## config.mk

```make
export PLATFORM = ihp-sg13g2
export DESIGN_NAME = seq_divider_32
export DESIGN_NICKNAME = d
export VERILOG_FILES = /design/src/rtl/div_pkg.sv /design/src/rtl/div_step.sv /design/src/rtl/seq_divider_32.sv
export SDC_FILE = /design/constraint.sdc
export NUM_CORES = 1
export LEC_CHECK = 0
export BUFFER_PORTS_ARGS = -buffer_cell sg13g2_buf_2
export CORE_MARGIN = 17
export CORE_UTILIZATION = 30
export DETAILED_ROUTE_END_ITERATION = 7
export GPL_TIMING_DRIVEN = 0
export PLACE_DENSITY = 0.55
export SLEW_MARGIN = 30
export SYNTH_ARGS = -nofsm -noshare
export SYNTH_HDL_FRONTEND = slang
export SYNTH_SLANG_ARGS = --single-unit
export TNS_END_PERCENT = 50
```

## constraint.sdc

```tcl
create_clock -name clk -period 6.9 [get_ports clk]
set_clock_uncertainty 0.2 [all_clocks]
set_input_delay 1.38 -clock clk [delete_from_list [all_inputs] [get_ports clk]]
set_output_delay 1.38 -clock clk [all_outputs]
set_load 0.01 [all_outputs]
```

## src/rtl/div_pkg.sv

```systemverilog
// Shared types and constants for the sequential restoring divider.
package div_pkg;

  localparam int DEF_WIDTH = 32;
  localparam int DEF_CNT_W = $clog2(DEF_WIDTH);

  typedef enum logic [1:0] {
    IDLE = 2'd0,
    CALC = 2'd1,
    FIX  = 2'd2
  } div_state_t;

endpackage

```

## src/rtl/div_step.sv

```systemverilog
// One restoring division iteration: shift in a dividend bit, trial-subtract
// the divisor magnitude, keep the difference when no borrow occurs.
module div_step #(
  parameter int WIDTH = 32
) (
  input  logic [WIDTH:0]   rem_in,
  input  logic             bit_in,
  input  logic [WIDTH-1:0] dvsr,
  output logic [WIDTH:0]   rem_out,
  output logic             q_bit
);

  logic [WIDTH:0]   shifted_s;
  logic [WIDTH:0]   diff_s;
  logic             carry_s;

  assign shifted_s = {rem_in[WIDTH-1:0], bit_in};

  // Subtract as add-of-complement; carry-out high means no borrow.
  assign {carry_s, diff_s} = {1'b0, shifted_s} + {1'b0, ~{1'b0, dvsr}} + {{(WIDTH+1){1'b0}}, 1'b1};

  // A bit shifted out of the top guarantees the trial subtraction succeeds.
  assign q_bit   = carry_s | rem_in[WIDTH];
  assign rem_out = q_bit ? diff_s : shifted_s;

endmodule

```

## src/rtl/seq_divider_32.sv

```systemverilog
// Multi-cycle signed/unsigned integer divider, one restoring step per cycle,
// with start/busy/done handshake and registered results.
module seq_divider_32
  import div_pkg::*;
#(
  parameter int WIDTH = DEF_WIDTH
) (
  input  logic             clk,
  input  logic             rst_n,
  input  logic             start,
  input  logic             is_signed,
  input  logic [WIDTH-1:0] dividend,
  input  logic [WIDTH-1:0] divisor,
  output logic             busy,
  output logic             done,
  output logic [WIDTH-1:0] quotient,
  output logic [WIDTH-1:0] remainder,
  output logic             div_zero,
  output logic             overflow
);

  localparam int CNT_BITS = $clog2(WIDTH);

  function automatic logic [WIDTH-1:0] neg2(input logic [WIDTH-1:0] v);
    return ~v + {{(WIDTH-1){1'b0}}, 1'b1};
  endfunction

  div_state_t          state_r, state_n;
  logic [CNT_BITS-1:0] cnt_r;
  logic [WIDTH:0]      rem_r;
  logic [WIDTH-1:0]    dvd_r;
  logic [WIDTH-1:0]    dvsr_r;
  logic                q_neg_r, r_neg_r, dz_r, ovf_r;
  logic                busy_r, done_r, div_zero_r, overflow_r;
  logic [WIDTH-1:0]    quotient_r, remainder_r;

  logic                dvd_neg_s, dvsr_neg_s, dvsr_zero_s, cnt_last_s;
  logic [WIDTH-1:0]    dvd_mag_s, dvsr_mag_s;
  logic [WIDTH:0]      rem_nx_s;
  logic                q_bit_s;

  assign dvd_neg_s   = is_signed & dividend[WIDTH-1];
  assign dvsr_neg_s  = is_signed & divisor[WIDTH-1];
  assign dvd_mag_s   = dvd_neg_s ? neg2(dividend) : dividend;
  assign dvsr_mag_s  = dvsr_neg_s ? neg2(divisor) : divisor;
  assign dvsr_zero_s = (divisor == {WIDTH{1'b0}});
  assign cnt_last_s  = (cnt_r == CNT_BITS'(WIDTH - 1));

  div_step #(.WIDTH(WIDTH)) u_step (
    .rem_in  (rem_r),
    .bit_in  (dvd_r[WIDTH-1]),
    .dvsr    (dvsr_r),
    .rem_out (rem_nx_s),
    .q_bit   (q_bit_s)
  );

  // State register.
  always_ff @(posedge clk or negedge rst_n) begin
    if (!rst_n) begin
      state_r <= IDLE;
    end else begin
      state_r <= state_n;
    end
  end

  // Next-state logic.
  always_comb begin
    state_n = state_r;
    case (state_r)
      IDLE: begin
        if (start) begin
          state_n = dvsr_zero_s ? FIX : CALC;
        end else begin
          state_n = IDLE;
        end
      end
      CALC: begin
        if (cnt_last_s) begin
          state_n = FIX;
        end else begin
          state_n = CALC;
        end
      end
      FIX:     state_n = IDLE;
      default: state_n = IDLE;
    endcase
  end

  // Operand capture, iteration datapath, sign fix-up and output registers.
  always_ff @(posedge clk or negedge rst_n) begin
    if (!rst_n) begin
      cnt_r       <= {CNT_BITS{1'b0}};
      rem_r       <= {(WIDTH+1){1'b0}};
      dvd_r       <= {WIDTH{1'b0}};
      dvsr_r      <= {WIDTH{1'b0}};
      q_neg_r     <= 1'b0;
      r_neg_r     <= 1'b0;
      dz_r        <= 1'b0;
      ovf_r       <= 1'b0;
      busy_r      <= 1'b0;
      done_r      <= 1'b0;
      div_zero_r  <= 1'b0;
      overflow_r  <= 1'b0;
      quotient_r  <= {WIDTH{1'b0}};
      remainder_r <= {WIDTH{1'b0}};
    end else begin
      case (state_r)
        IDLE: begin
          if (start) begin
            // On divide-by-zero the raw dividend is kept for the remainder.
            dvd_r   <= dvsr_zero_s ? dividend : dvd_mag_s;
            dvsr_r  <= dvsr_mag_s;
            rem_r   <= {(WIDTH+1){1'b0}};
            cnt_r   <= {CNT_BITS{1'b0}};
            q_neg_r <= dvd_neg_s ^ dvsr_neg_s;
            r_neg_r <= dvd_neg_s;
            dz_r    <= dvsr_zero_s;
            ovf_r   <= is_signed & (dividend == {1'b1, {(WIDTH-1){1'b0}}})
                       & (divisor == {WIDTH{1'b1}});
          end
        end
        CALC: begin
          rem_r <= rem_nx_s;
          dvd_r <= {dvd_r[WIDTH-2:0], q_bit_s};
          cnt_r <= cnt_r + CNT_BITS'(1);
        end
        FIX: begin
          if (dz_r) begin
            quotient_r  <= {WIDTH{1'b1}};
            remainder_r <= dvd_r;
          end else begin
            quotient_r  <= q_neg_r ? neg2(dvd_r) : dvd_r;
            remainder_r <= r_neg_r ? neg2(rem_r[WIDTH-1:0]) : rem_r[WIDTH-1:0];
          end
          div_zero_r <= dz_r;
          overflow_r <= ovf_r & ~dz_r;
        end
        default: begin
          cnt_r <= {CNT_BITS{1'b0}};
        end
      endcase
      busy_r <= (state_n != IDLE);
      done_r <= (state_r == FIX);
    end
  end

  assign busy      = busy_r;
  assign done      = done_r;
  assign quotient  = quotient_r;
  assign remainder = remainder_r;
  assign div_zero  = div_zero_r;
  assign overflow  = overflow_r;

endmodule

```

### Yosys cells after proc, flatten, opt, wreduce, memory -nomap -nowiden

Index checks and enable logic that the tools add are counted.

| storage, ports and cells | value |
|---|---|
| register bits after elaboration | 176 |
| input port bits | 68 |
| word-level logic and storage cells | 67 |

| operators by class | value |
|---|---|
| bitwise operators | 14 |
| reduce and logical (&&, ||, !) cells | 7 |
| equal/unequal tests | 6 |
| mux-type cells | 18 |
| add/sub/neg operators | 7 |

Operators with widths:

| operator | number |
|---|---|
| 2-to-1 mux 32 bit | 8 |
| adder 32 x 1 -> 32 bit, second input constant | 4 |
| inverter 32 bit | 4 |
| 2-to-1 mux 33 bit | 2 |
| case mux 33 bit (2 select lines) | 1 |
| == test 32 bit, second input constant | 2 |
| case mux 32 bit (2 select lines) | 1 |
| adder 33 x 33 -> 34 bit | 1 |
| adder 34 x 1 -> 34 bit, second input constant | 1 |
| inverter 32 -> 33 bit | 1 |
| zero test 32 bit | 1 |
| case mux 5 bit (3 select lines) | 1 |
| 2-to-1 mux 2 bit | 3 |
| AND reduction 2 bit | 3 |
| adder 5 x 1 -> 5 bit, second input constant | 1 |
| AND 1 bit | 5 |
| == test 5 bit, second input constant | 1 |
| 2-to-1 mux 5 bit | 1 |
| case mux 2 bit (2 select lines) | 1 |
| nonzero test 2 bit | 2 |
| == test 2 x 1 -> 1 bit, second input constant | 1 |
| == test 2 bit, second input constant | 1 |
| zero test 2 bit | 1 |
| inequality test 2 bit, second input constant | 1 |
| other kinds (3) | 4 |

### Logic depth before layout (Yosys ltp)

Gate-level depths: netlist of the first run.

| depth | value |
|---|---|
| word-level depth | 6 |
| gate-level depth with buffers | 16 |
| depth with buffers taken out | 12 |

### Modules after synthesis

From an unflattened synthesis of the first run, not the netlist that was laid out.

| second synthesis, totals | value |
|---|---|
| cells, all modules | 1525 |
| area total of the unflattened synthesis | 21705.3 sq um |

Modules (own cells, without submodules):

| module | area an instance (sq um) | cells each | times used |
|---|---|---|---|
| seq_divider_32 | 17759.3 | 1124 | 1 |
| div_step | 3946.0 | 401 | 1 |

### Worst setup path after synthesis of the first run

OpenSTA, ideal clock, no wires.

| timing path | value |
|---|---|
| path type | input port to flip-flop |
| start | input port dividend[0] |
| end | register dvd_r[31] |
| data arrival time | 3.192 ns |
| data required time | 6.572 ns |
| cell stages on the path | 13 |
| setup time | 0.128 ns |
| path slack | 3.380 ns |
| path through | or4_1 > buf_1 > nor4_2 > nand3b_1 > or4_1 > nor4_2 > nand3b_1 > or4_1 > or3_1 > or3_1 > nand3_1 > nand3_1 > a22oi_1 |

| on the way | value |
|---|---|
| cells in the longest elaborated chain, start to end | 6 |

RTL lines:

| element | line | RTL |
|---|---|---|
| start: declaration | seq_divider_32.sv:12 | `input logic [WIDTH-1:0] dividend,` |
| inverter 32 bit | seq_divider_32.sv:25 | `return ~v + {{(WIDTH-1){1'b0}}, 1'b1};` |
| adder 32 x 1 -> 32 bit | seq_divider_32.sv:25 |  |
| 2-to-1 mux 32 bit | seq_divider_32.sv:44 | `assign dvd_mag_s = dvd_neg_s ? neg2(dividend) : dividend;` |
| 2-to-1 mux 32 bit | seq_divider_32.sv:111 | `dvd_r <= dvsr_zero_s ? dividend : dvd_mag_s;` |
| 2-to-1 mux 32 bit | seq_divider_32.sv:109 | `if (start) begin` |
| case mux 32 bit (2 select lines) | seq_divider_32.sv:107 | `case (state_r)` |
| end signal: assignment | seq_divider_32.sv:94 | `dvd_r <= {WIDTH{1'b0}};` |
| end signal: assignment | seq_divider_32.sv:111 |  |
| end signal: assignment | seq_divider_32.sv:124 | `dvd_r <= {dvd_r[WIDTH-2:0], q_bit_s};` |
| end: declaration | seq_divider_32.sv:31 | `logic [WIDTH-1:0] dvd_r;` |

Every way passes these cells. The select of a mux whose other input is x is not followed.
A chain may end at the register's enable or synchronous reset.

### Worst setup path in the final report of the first run

| timing path | value |
|---|---|
| start | input port divisor[1] |
| end | register dvd_r[18] |

| on the way | value |
|---|---|
| cells in the longest elaborated chain, start to end | 4 |

RTL lines:

| element | line | RTL |
|---|---|---|
| start: declaration | seq_divider_32.sv:13 | `input logic [WIDTH-1:0] divisor,` |
| zero test 32 bit | seq_divider_32.sv:46 | `assign dvsr_zero_s = (divisor == {WIDTH{1'b0}});` |
| 2-to-1 mux 32 bit | seq_divider_32.sv:111 |  |
| 2-to-1 mux 32 bit | seq_divider_32.sv:109 |  |
| case mux 32 bit (2 select lines) | seq_divider_32.sv:107 |  |

Every way passes these cells. The select of a mux whose other input is x is not followed.

==> impl_metrics.csv, run 1 <==
group,metric,value,unit
logic_synthesis,synth_nets,1574,
placement,dp.cells,1742,
setup_path,path_class,"input pin to flip-flop",
routing,drc,0,
logic_synthesis,synth_cell_types,36,
min_path,hold_depth,2,
timing,max_slew.worst_pin.slew,460,ps
placement,io_buffers,133,
setup_path,cp-end-kind,"flip-flop",
placement,gp_congestion,0.507,
power,vdd_drop_max,0.00727,V
timing,max-slew-margin-rel,0.817,
timing,timing.final.crit_share,0.590,
timing,setup_viol,0,
routing,avgRoutedWirePerCell,31.3,um
logic_synthesis,syn_area_per_cell,14.2,um^2
floorplan,dieArea,0.0908,mm^2
clock_tree,cts_root_buf,"buf_8",
global_route,grt_pass1_wl,83.6,mm
final_layout,layout_commonest_cell,"buf_1",
logic_synthesis,synth_area_leaders,"dfrbpq_1 (40%), o21ai_1 (7.9%), xnor2_1 (7.5%)",
final_layout,seq_area,0.00862,mm^2
min_path,hp-start,"remainder[16]",
logic_synthesis,synth_mux_area_frac,0.00338,
power,p_per_area,222,mW/mm^2
floorplan,io_pins,136,
final_layout,fill_cells,4671,
clock_tree,cts_setup_buffers,0,
logic_synthesis,synth_warnings,1,
routing,dr_wl_metal3,26.7,mm
logic_synthesis,synth_comb_area_leader,"simple AND/OR/NAND/NOR gates",
timing,rsz0062_at_grt,"false",
floorplan,num_rows,70,
routing,vias,11400,
setup_path,crit_start,"divisor[1]",
logic_synthesis,yosysTopAreaCell,"dfrbpq_1",
setup_path,cp_num_buf_inv,7,
global_route,grt_pass1_vias,11400,
placement,placed_area,0.0234,mm^2
timing,tns,0,ps
setup_path,crit_path_max_fanout,8,
timing,fanout_violations,1,
logic_synthesis,synth-compound-area-share,0.164,
logic_synthesis,synth_cells,1506,
power,p_leak,2960,nW
global_route,grt_max_degree,17,
routing,wl,56.5,mm
clock_tree,cts_buffers,49,
floorplan,taps,0,
global_route,overflow,0,
setup_path,slowest_delay,230,ps
floorplan,die-width,301,um
floorplan,core,0.0706,mm^2
clock_tree,hold_buffers,0,
routing,dr.pass1.iters,4,
final_layout,final_cell_mix,"buf_1 (216), o21ai_1 (187), dfrbpq_1 (176)",
timing,finalHoldViolCount,0,
run_status,violations,"fanout limit",
routing,vias_per_cell,6.29,
setup_path,cp_cell_sequence,"buf_2 > nor4_2 > and4_1 > buf_1 > nand4_1 > nor4_2 > nand4_1 > nor2_1 > nand2b_1 > buf_2 > nor3_2 > nor2_1 > buf_2 > buf_1 > buf_4 > buf_1 > o21ai_1 > xor2_1 > o21ai_1",
clock_tree,h-tree-depth,5,
setup_path,cp.arrival,4120,ps
routing,wl_metal4,2.54,mm
routing,ant_nets,0,
clock_tree,clkTransAtPathRegs,30,ps
logic_synthesis,synthesis.area,0.0214,mm^2
setup_path,slowest_stage,"nand4_1",
clock_tree,cts_tree,"built",
logic_synthesis,synth_xor_xnor_area_share,0.122,
placement,dp_hpwl,46.2,mm
final_layout,drive_gt1_frac,0.126,
clock_tree,cts.sinks,176,
logic_synthesis,ys_seq_area_frac,0.402,
floorplan,die_h,301,um
setup_path,reg2regPathDepth,19,
setup_path,rrSetupSlack,3560,ps
floorplan,initial_utilization,0.304,
final_layout,design_area,0.0250,mm^2
setup_path,reg2reg_from,"rem_r[0]",
run_status,outcome,"complete, but fails checks",
timing,fin_crit,4070,ps
logic_synthesis,synthSimpleGateAreaFrac,0.227,
global_route,antenna_found_initial,0,
final_layout,final_cells,1807,
setup_path,rr_endpoint,"rem_r[3]",
setup_path,cp-start-kind,"input pin",
setup_path,required,6950,ps
clock_tree,ctsLongestPathBuffers,3,
global_route,grt_usage,0.0805,
run,maxCapViolations,0,
final_layout,syn2layout_area_growth,16.5,%
final_layout,diodes,0,
clock_tree,worstSkewPairLatency,370,ps
power,power.total,5.54,mW
min_path,hp-class,"flip-flop to flip-flop",
setup_path,crit_family,"simple AND/OR/NAND/NOR gates",
final_layout,multiInputGateArea,0.0111,mm^2
timing,slew_violations,0,
routing,wl_metal2,27.3,mm
logic_synthesis,synth_top_area_share,0.402,
min_path,whs_endpoint,"remainder[16]",
final_layout,final_net_count,1861,
logic_synthesis,synth_seq_cells,176,
routing,first_iter_violations,660,
timing,fmax,246,MHz
clock_tree,cts_resized,0,
==> how the worst max path moves through the flow <==
stage	endpoint	slack [ps]	cells past startpoint
after global placement	dvsr_r[28]	2760	1
after detailed placement	dvd_r[18]	2400	19
after global routing	dvd_r[2]	2600	19
final	dvd_r[18]	2830	19
after floorplan	dvd_r[31]	3380	13
after CTS	dvd_r[2]	2820	19
==> synth_stat cells <==
| cell | count |
|---|---|
| o21ai_1 | 187 |
| nor2b_2 | 1 |
| or4_1 | 10 |
| nor2b_1 | 41 |
| nand4_1 | 22 |
| buf_16 | 1 |
| and3_1 | 6 |
| buf_1 | 113 |
| or2_2 | 1 |
| inv_1 | 92 |
| nand2_1 | 168 |
| or4_2 | 1 |
| xor2_1 | 69 |
| nand2b_1 | 47 |
| mux2_1 | 4 |
| dfrbpq_1 | 176 |
| a22oi_1 | 70 |
| nand3b_1 | 9 |
| nor4_1 | 17 |
| xnor2_1 | 111 |
| buf_4 | 17 |
| a21oi_1 | 75 |
| and2_1 | 12 |
| and4_1 | 3 |
| nand3_1 | 27 |
| nor3_1 | 38 |
| nor2_1 | 117 |
| nor3_2 | 2 |
| a21o_1 | 10 |
| buf_8 | 3 |
| buf_2 | 9 |
| or3_1 | 8 |
| nor4_2 | 9 |
| or2_1 | 12 |
| or3_2 | 1 |
| a221oi_1 | 17 |
==> kinds of logic after synthesis <==
kind of cell	after synthesis
AOI/OAI and AO/OA	359
xor gates and xnor gates	180
buffers and inverters	235
DFF	176
muxes	4
and+or+nand+nor	552
==> state kept, by name, indices dropped and copies added (netlist names) <==
name and count:
busy 1, cnt_r 5, dz_r 1, overflow 1
state_r 2, div_zero 1, ovf_r 1, r_neg_r 1
rem_r 33, dvd_r 32, done 1, quotient 32
remainder 32, q_neg_r 1, dvsr_r 32
==> worst reg2reg max path: cells and delay by family (launching register included) <==
kind,cells,stage delay (ps)
DFF,1,170
xor gates and xnor gates,1,120
buffers and inverters,7,1190
and+or+nand+nor,6,740
AOI/OAI and AO/OA,5,810
==> area by class of cell <==
cell class                 instances  share of cell area
clock inverter                    16             0.00348
inverter                          92              0.0200
multi-input combinational       1095               0.443
clock buffer                      49              0.0602
sequential                       176               0.345
timing repair buffer             236              0.0782
buffer                           143              0.0506
==> stage by stage <==
| stage | setup WS [ps] | util | hold slack [ps] |
|---|---|---|---|
| 2_1_floorplan | 3380 | - | 62.3 |
| 3_3_place_gp | 2760 | 0.321 | 73.8 |
| 3_5_place_dp | 2400 | 0.331 | 76.8 |
| 4_1_cts | 2820 | 0.354 | 84.8 |
| 5_1_grt | 2600 | 0.354 | 99.3 |
| 6_report | 2830 | 0.354 | 82.8 |
==> per-layer routing <==
| layer | part of all wire | vias to the layer above | GRT usage |
|---|---|---|---|
| Metal4 | 0.045 | 4 | 0.00319 |
| Metal2 | 0.48 | 5248 | 0.185 |
| Metal1 | - | 5791 | - |
| Metal5 | 0.00035 | - | 0 |
| Metal3 | 0.47 | 319 | 0.138 |
==> report_power, final <==
part | total [mW] | switching [mW] | internal [mW]
logic | 2.41 | 1.40 | 1.01
clock network | 1.06 | 0.360 | 0.695
registers | 2.07 | 0.144 | 1.92
(Power assumes the default switching activity.)
==> run 2, diff against run 1 <==
PLACE_DENSITY = 0.57   (was 0.55)
clock period = 3.7 ns   (was 6.9 ns; I/O delays follow)
==> run 2 against run 1 <==
  * The run still ends with fanout limit unresolved
  * Non-clock buffer count is the same
  * Die area is the same
  * Setup slack lost 2600 ps
  * Critical endpoint is now dvd_r[25]
  * Largest cell class unchanged
==> impl_metrics.csv, run 2 (synthesis results as in run 1) <==
group,metric,value,unit
floorplan,num_rows,70,
final_layout,final_cell_mix,"buf_1 (215), o21ai_1 (187), dfrbpq_1 (176)",
routing,ant_nets,0,
clock_tree,clkTransAtPathRegs,30,ps
timing,tns,0,ps
floorplan,core,0.0706,mm^2
clock_tree,cts_tree,"built",
floorplan,die-width,301,um
run_status,violations,"fanout limit",
placement,gp_congestion,0.515,
min_path,hp-class,"flip-flop to flip-flop",
final_layout,largest_register_ffs,33,
timing,timing.hold.ws,82.8,ps
run,maxCapViolations,0,
timing,fanout_violations,1,
clock_tree,h-tree-depth,5,
routing,drc,0,
clock_tree,hold_buffers,0,
clock_tree,cts_buffers,49,
timing,worst_slack,195,ps
setup_path,cp.arrival,3550,ps
setup_path,reg2reg_from,"rem_r[0]",
final_layout,final_cells,1807,
routing,dr.pass1.iters,4,
placement,io_buffers,133,
setup_path,cp-start-kind,"input pin",
final_layout,final_net_count,1861,
placement,dp.cells,1739,
power,p_per_area,413,mW/mm^2
global_route,antenna_found_initial,0,
routing,avgRoutedWirePerCell,30.9,um
final_layout,finish.utilization,0.354,
power,seq_power_share,0.374,
run_status,outcome,"complete, but fails checks",
final_layout,design_area,0.0250,mm^2
final_layout,diodes,0,
routing,wl,55.7,mm
timing,max_slew.worst_pin.slew,492,ps
power,vdd_drop_max,0.0145,V
final_layout,layout_commonest_cell,"buf_1",
floorplan,initial_utilization,0.304,
power,pwr-share-clk,0.191,
clock_tree,ctsLongestPathBuffers,3,
setup_path,crit_path_max_fanout,8,
final_layout,syn2layout_area_growth,16.5,%
timing,finalHoldViolCount,0,
setup_path,required,3740,ps
clock_tree,cts_root_buf,"buf_8",
placement,dp_hpwl,45.4,mm
global_route,grt_pass1_vias,11500,
power,sw_frac_of_total,0.342,
timing,fin_crit,3500,ps
global_route,grt_usage,0.0794,
timing,setup_viol,0,
routing,vias_per_cell,6.29,
final_layout,regMostFlops,"rem_r",
final_layout,seq_area,0.00862,mm^2
power,p_int,6.78,mW
timing,fmax,285,MHz
routing,vias,11400,
placement,pre_cts_ws,-187,ps
floorplan,dieArea,0.0908,mm^2
timing,rsz0062_at_grt,"false",
final_layout,fill_cells,4626,
power,switchingPower,3.53,mW
final_layout,multiInputGateArea,0.0111,mm^2
setup_path,crit_start,"divisor[1]",
floorplan,die_h,301,um
power,power.total,10.3,mW
timing,timing.final.crit_share,0.947,
final_layout,drive_gt1_frac,0.126,
floorplan,taps,0,
global_route,grt_pass1_wl,83.0,mm
global_route,overflow,0,
setup_path,path_class,"input pin to flip-flop",
power,p_leak,2970,nW
setup_path,cp-end-kind,"flip-flop",
clock_tree,cts.sinks,176,
timing,slew_violations,0,
clock_tree,worstSkewPairLatency,380,ps
min_path,hp-start,"remainder[10]",
global_route,grt_max_degree,17,
placement,placed_area,0.0234,mm^2
power,power_frac_comb,0.435,
timing,max-slew-margin-rel,0.804,
floorplan,io_pins,136,
routing,first_iter_violations,695,
[run 2: changes by cell type in the layout (fill, tap and decap cells not counted)]
cell	before	now
buf_1	216	215
buf_2	142	143
[run 2: final timing paths]
path,slack [ps],to,cells after the start
worst max-delay path,200,dvd_r[25],19
worst min-delay path,80,remainder[10],2
worst max register to register,320,rem_r[16],19
worst min register to register,80,remainder[10],2
max in group asynchronous,1910,dvd_r[10],5
min in group asynchronous,740,dvd_r[22],3
[run 2: power groups by stage]
stage | clock network, mW | logic, mW | registers, mW
floorplan | 0 | 3.27 | 3.81
global placement | 0 | 4.24 | 3.88
detailed placement | 0 | 4.43 | 3.88
CTS | 1.99 | 4.46 | 3.85
global route | 2.07 | 4.98 | 3.90
finish | 1.97 | 4.49 | 3.85
[run 2: worst max-delay path, cell delays in order]
cell,delay [ps]
buf_2,80
nor4_2,220
and4_1,200
buf_1,100
nand4_1,180
nor4_2,220
nand4_1,190
nor2_1,130
nand2b_1,80
buf_2,120
nor3_2,180
nor2_1,110
buf_2,110
buf_1,200
buf_4,140
buf_1,200
o21ai_1,110
xor2_1,150
o21ai_1,80
[run 2: layout make-up]
cell class	count	share of cell area
Multi-Input combinational cell	1095	0.443
Buffer	143	0.0506
Inverter	92	0.0200
Sequential cell	176	0.345
Clock inverter	16	0.00348
Clock buffer	49	0.0602
Timing Repair Buffer	236	0.0783
[run 2: what timing repair did]
item,in CTS,in global routing
setup buffers,0,3
hold endpoints to repair,0,0
gates resized for setup,0,1
setup endpoints to repair,0,10
[run 2: per-layer routing]
| layer | part of all wire | track usage | wire length [um] |
|---|---|---|---|
| Metal4 | 0.037 | 0.00192 | 2040 |
| Metal5 | 0.00018 | 0 | 10 |
| Metal2 | 0.48 | 0.182 | 27000 |
| Metal3 | 0.48 | 0.137 | 26700 |
==> run 3, diff against run 2 <==
HOLD_SLACK_MARGIN = 0.15   (was default)
SETUP_SLACK_MARGIN = 0.3   (was default)
==> run 3 against run 2 <==
  * The flow still finishes with violations (fanout limit)
  * Critical path depth rose by 12
  * Total power is 2.7% higher
  * Clock power hardly changed
  * Wire length up 3.2%
  * Critical endpoint is now rem_r[10]
  * Core utilization rose by 2.0 points
  * Die area unchanged
  * Final area rose by 5.7%
  * Critical path type is now flip-flop to flip-flop
  * Sequential cell count unchanged
  * Maximum frequency is 2.4% higher
  * First-iteration DRC count up 8.3%
  * Final cell count up 5.4%
  * Combinational power rose by 6.0%
==> impl_metrics.csv, run 3 (synthesis results as in run 1) <==
group,metric,value,unit
floorplan,num_rows,70,
final_layout,diodes,0,
routing,vias,11800,
routing,drc,0,
timing,timing.final.crit_share,0.925,
clock_tree,cts.sinks,176,
floorplan,die-width,301,um
timing,finalHoldViolCount,0,
power,seq_power_share,0.363,
power,p_per_area,401,mW/mm^2
floorplan,taps,0,
power,switchingPower,3.60,mW
final_layout,finish.utilization,0.374,
min_path,hold_depth,2,
floorplan,die_h,301,um
final_layout,syn2layout_area_growth,23.2,%
timing,max_slew.worst_pin.slew,511,ps
routing,dr.pass1.iters,5,
global_route,overflow,0,
run_status,outcome,"complete, but fails checks",
setup_path,required,3750,ps
setup_path,reg2regPathDepth,31,
clock_tree,cts_root_buf,"buf_8",
global_route,grt_usage,0.0813,
final_layout,layout_commonest_cell,"buf_1",
floorplan,dieArea,0.0908,mm^2
setup_path,slowest_delay,280,ps
final_layout,final_net_count,1959,
timing,fin_crit,3420,ps
timing,fmax,292,MHz
clock_tree,cts_buffers,49,
routing,first_iter_violations,753,
timing,tns,0,ps
floorplan,core,0.0706,mm^2
power,p_leak,2910,nW
setup_path,cp-end-kind,"flip-flop",
setup_path,slowest_stage,"a221oi_1",
timing,slew_violations,0,
final_layout,drive_gt1_frac,0.123,
clock_tree,worstSkewPairLatency,380,ps
final_layout,regMostFlops,"rem_r",
routing,vias_per_cell,6.21,
setup_path,cp-start-kind,"flip-flop",
clock_tree,clkTransAtPathRegs,30,ps
setup_path,path_class,"flip-flop to flip-flop",
timing,setup_viol,0,
min_path,hp-class,"flip-flop to flip-flop",
clock_tree,cts_tree,"built",
setup_path,crit_top_cell,"buf_1",
floorplan,io_pins,136,
routing,ant_nets,0,
global_route,grt_pass1_vias,11900,
power,vdd_drop_max,0.0145,V
placement,dp.cells,1739,
timing,rsz0062_at_grt,"true",
placement,gp_congestion,0.515,
final_layout,largest_register_ffs,33,
final_layout,final_cell_mix,"buf_1 (230), o21ai_1 (187), dfrbpq_1 (176)",
routing,avgRoutedWirePerCell,30.2,um
global_route,grt_max_degree,17,
global_route,grt_pass1_wl,85.3,mm
timing,max-slew-margin-rel,0.796,
power,power_frac_comb,0.450,
clock_tree,h-tree-depth,5,
floorplan,initial_utilization,0.304,
run,maxCapViolations,0,
timing,fanout_violations,1,
power,p_int,6.99,mW
run_status,violations,"fanout limit",
placement,io_buffers,133,
setup_path,cp.arrival,3470,ps
final_layout,fill_cells,4561,
setup_path,crit_path_max_fanout,8,
power,pwr-share-clk,0.187,
final_layout,final_cells,1905,
clock_tree,ctsLongestPathBuffers,3,
placement,dp_hpwl,45.4,mm
power,sw_frac_of_total,0.340,
global_route,antenna_found_initial,0,
routing,wl,57.5,mm
run 3: final cells by class:
| class | instances | area (um^2) | share of cell area |
|---|---|---|---|
| buffer | 143 | 1270 | 0.0479 |
| clock inverter | 16 | 87.1 | 0.00330 |
| multi-input combinational | 1095 | 11100 | 0.419 |
| sequential | 176 | 8620 | 0.326 |
| clock buffer | 49 | 1500 | 0.0569 |
| timing repair buffer | 334 | 3380 | 0.128 |
| inverter | 92 | 501 | 0.0189 |
run 3: repair_timing:
item | CTS | global route
pin swaps | 2 | 3
setup buffers | 2 | 21
gates cloned | 0 | 0
gates resized for setup | 1 | 6
endpoints found under the setup margin | 13 | 30
hold endpoints to repair | 78 | 0
hold buffers | 78 | 0
run 3: worst max-delay path, delay by kind of cell (launching register included):
family,cells,cell delay (ps)
AOI/OAI and AO/OA,6,880
and+or+nand+nor,3,270
buffers and inverters,20,1570
DFF,1,170
xor gates and xnor gates,2,210
run 3: through the flow:
step,cell area [um^2],worst slack (ps),hold slack [ps],power (mW)
floorplan,21400,820,62.3,7.08
global route,26400,97.9,171,11.2
finish,26400,279,149,10.6
detailed placement,23400,-187,78.1,8.31
CTS,26300,298,150,10.5
global placement,22700,213,73.8,8.13
run 3: final timing paths:
check | startpoint | to | slack (ps)
setup / recovery | rem_r[0] | rem_r[10] | 280
hold / removal | dvsr_r[11] | dvsr_r[11] | 150
setup reg to reg | rem_r[0] | rem_r[10] | 280
hold reg to reg | dvsr_r[11] | dvsr_r[11] | 150
max in group asynchronous | rst_n | dvsr_r[8] | 1900
min in group asynchronous | rst_n | dvd_r[22] | 730
run 3: metal layers:
metal / track usage / wire (um) / vias up
Metal1: - / - / 5995
Metal2: 0.189 / 28000 / 5494
Metal3: 0.139 / 27000 / 331
Metal4: 0.00192 / 2500 / 4
Metal5: 0 / 17 / -
run 3: power by group through the flow:
stage	sequential (mW)	combinational, mW	clock, mW
4_1_cts	3.84	4.64	1.99
6_report	3.85	4.76	1.98
2_1_floorplan	3.81	3.27	0
5_1_grt	3.90	5.27	2.08
3_3_place_gp	3.88	4.24	0
3_5_place_dp	3.88	4.43	0
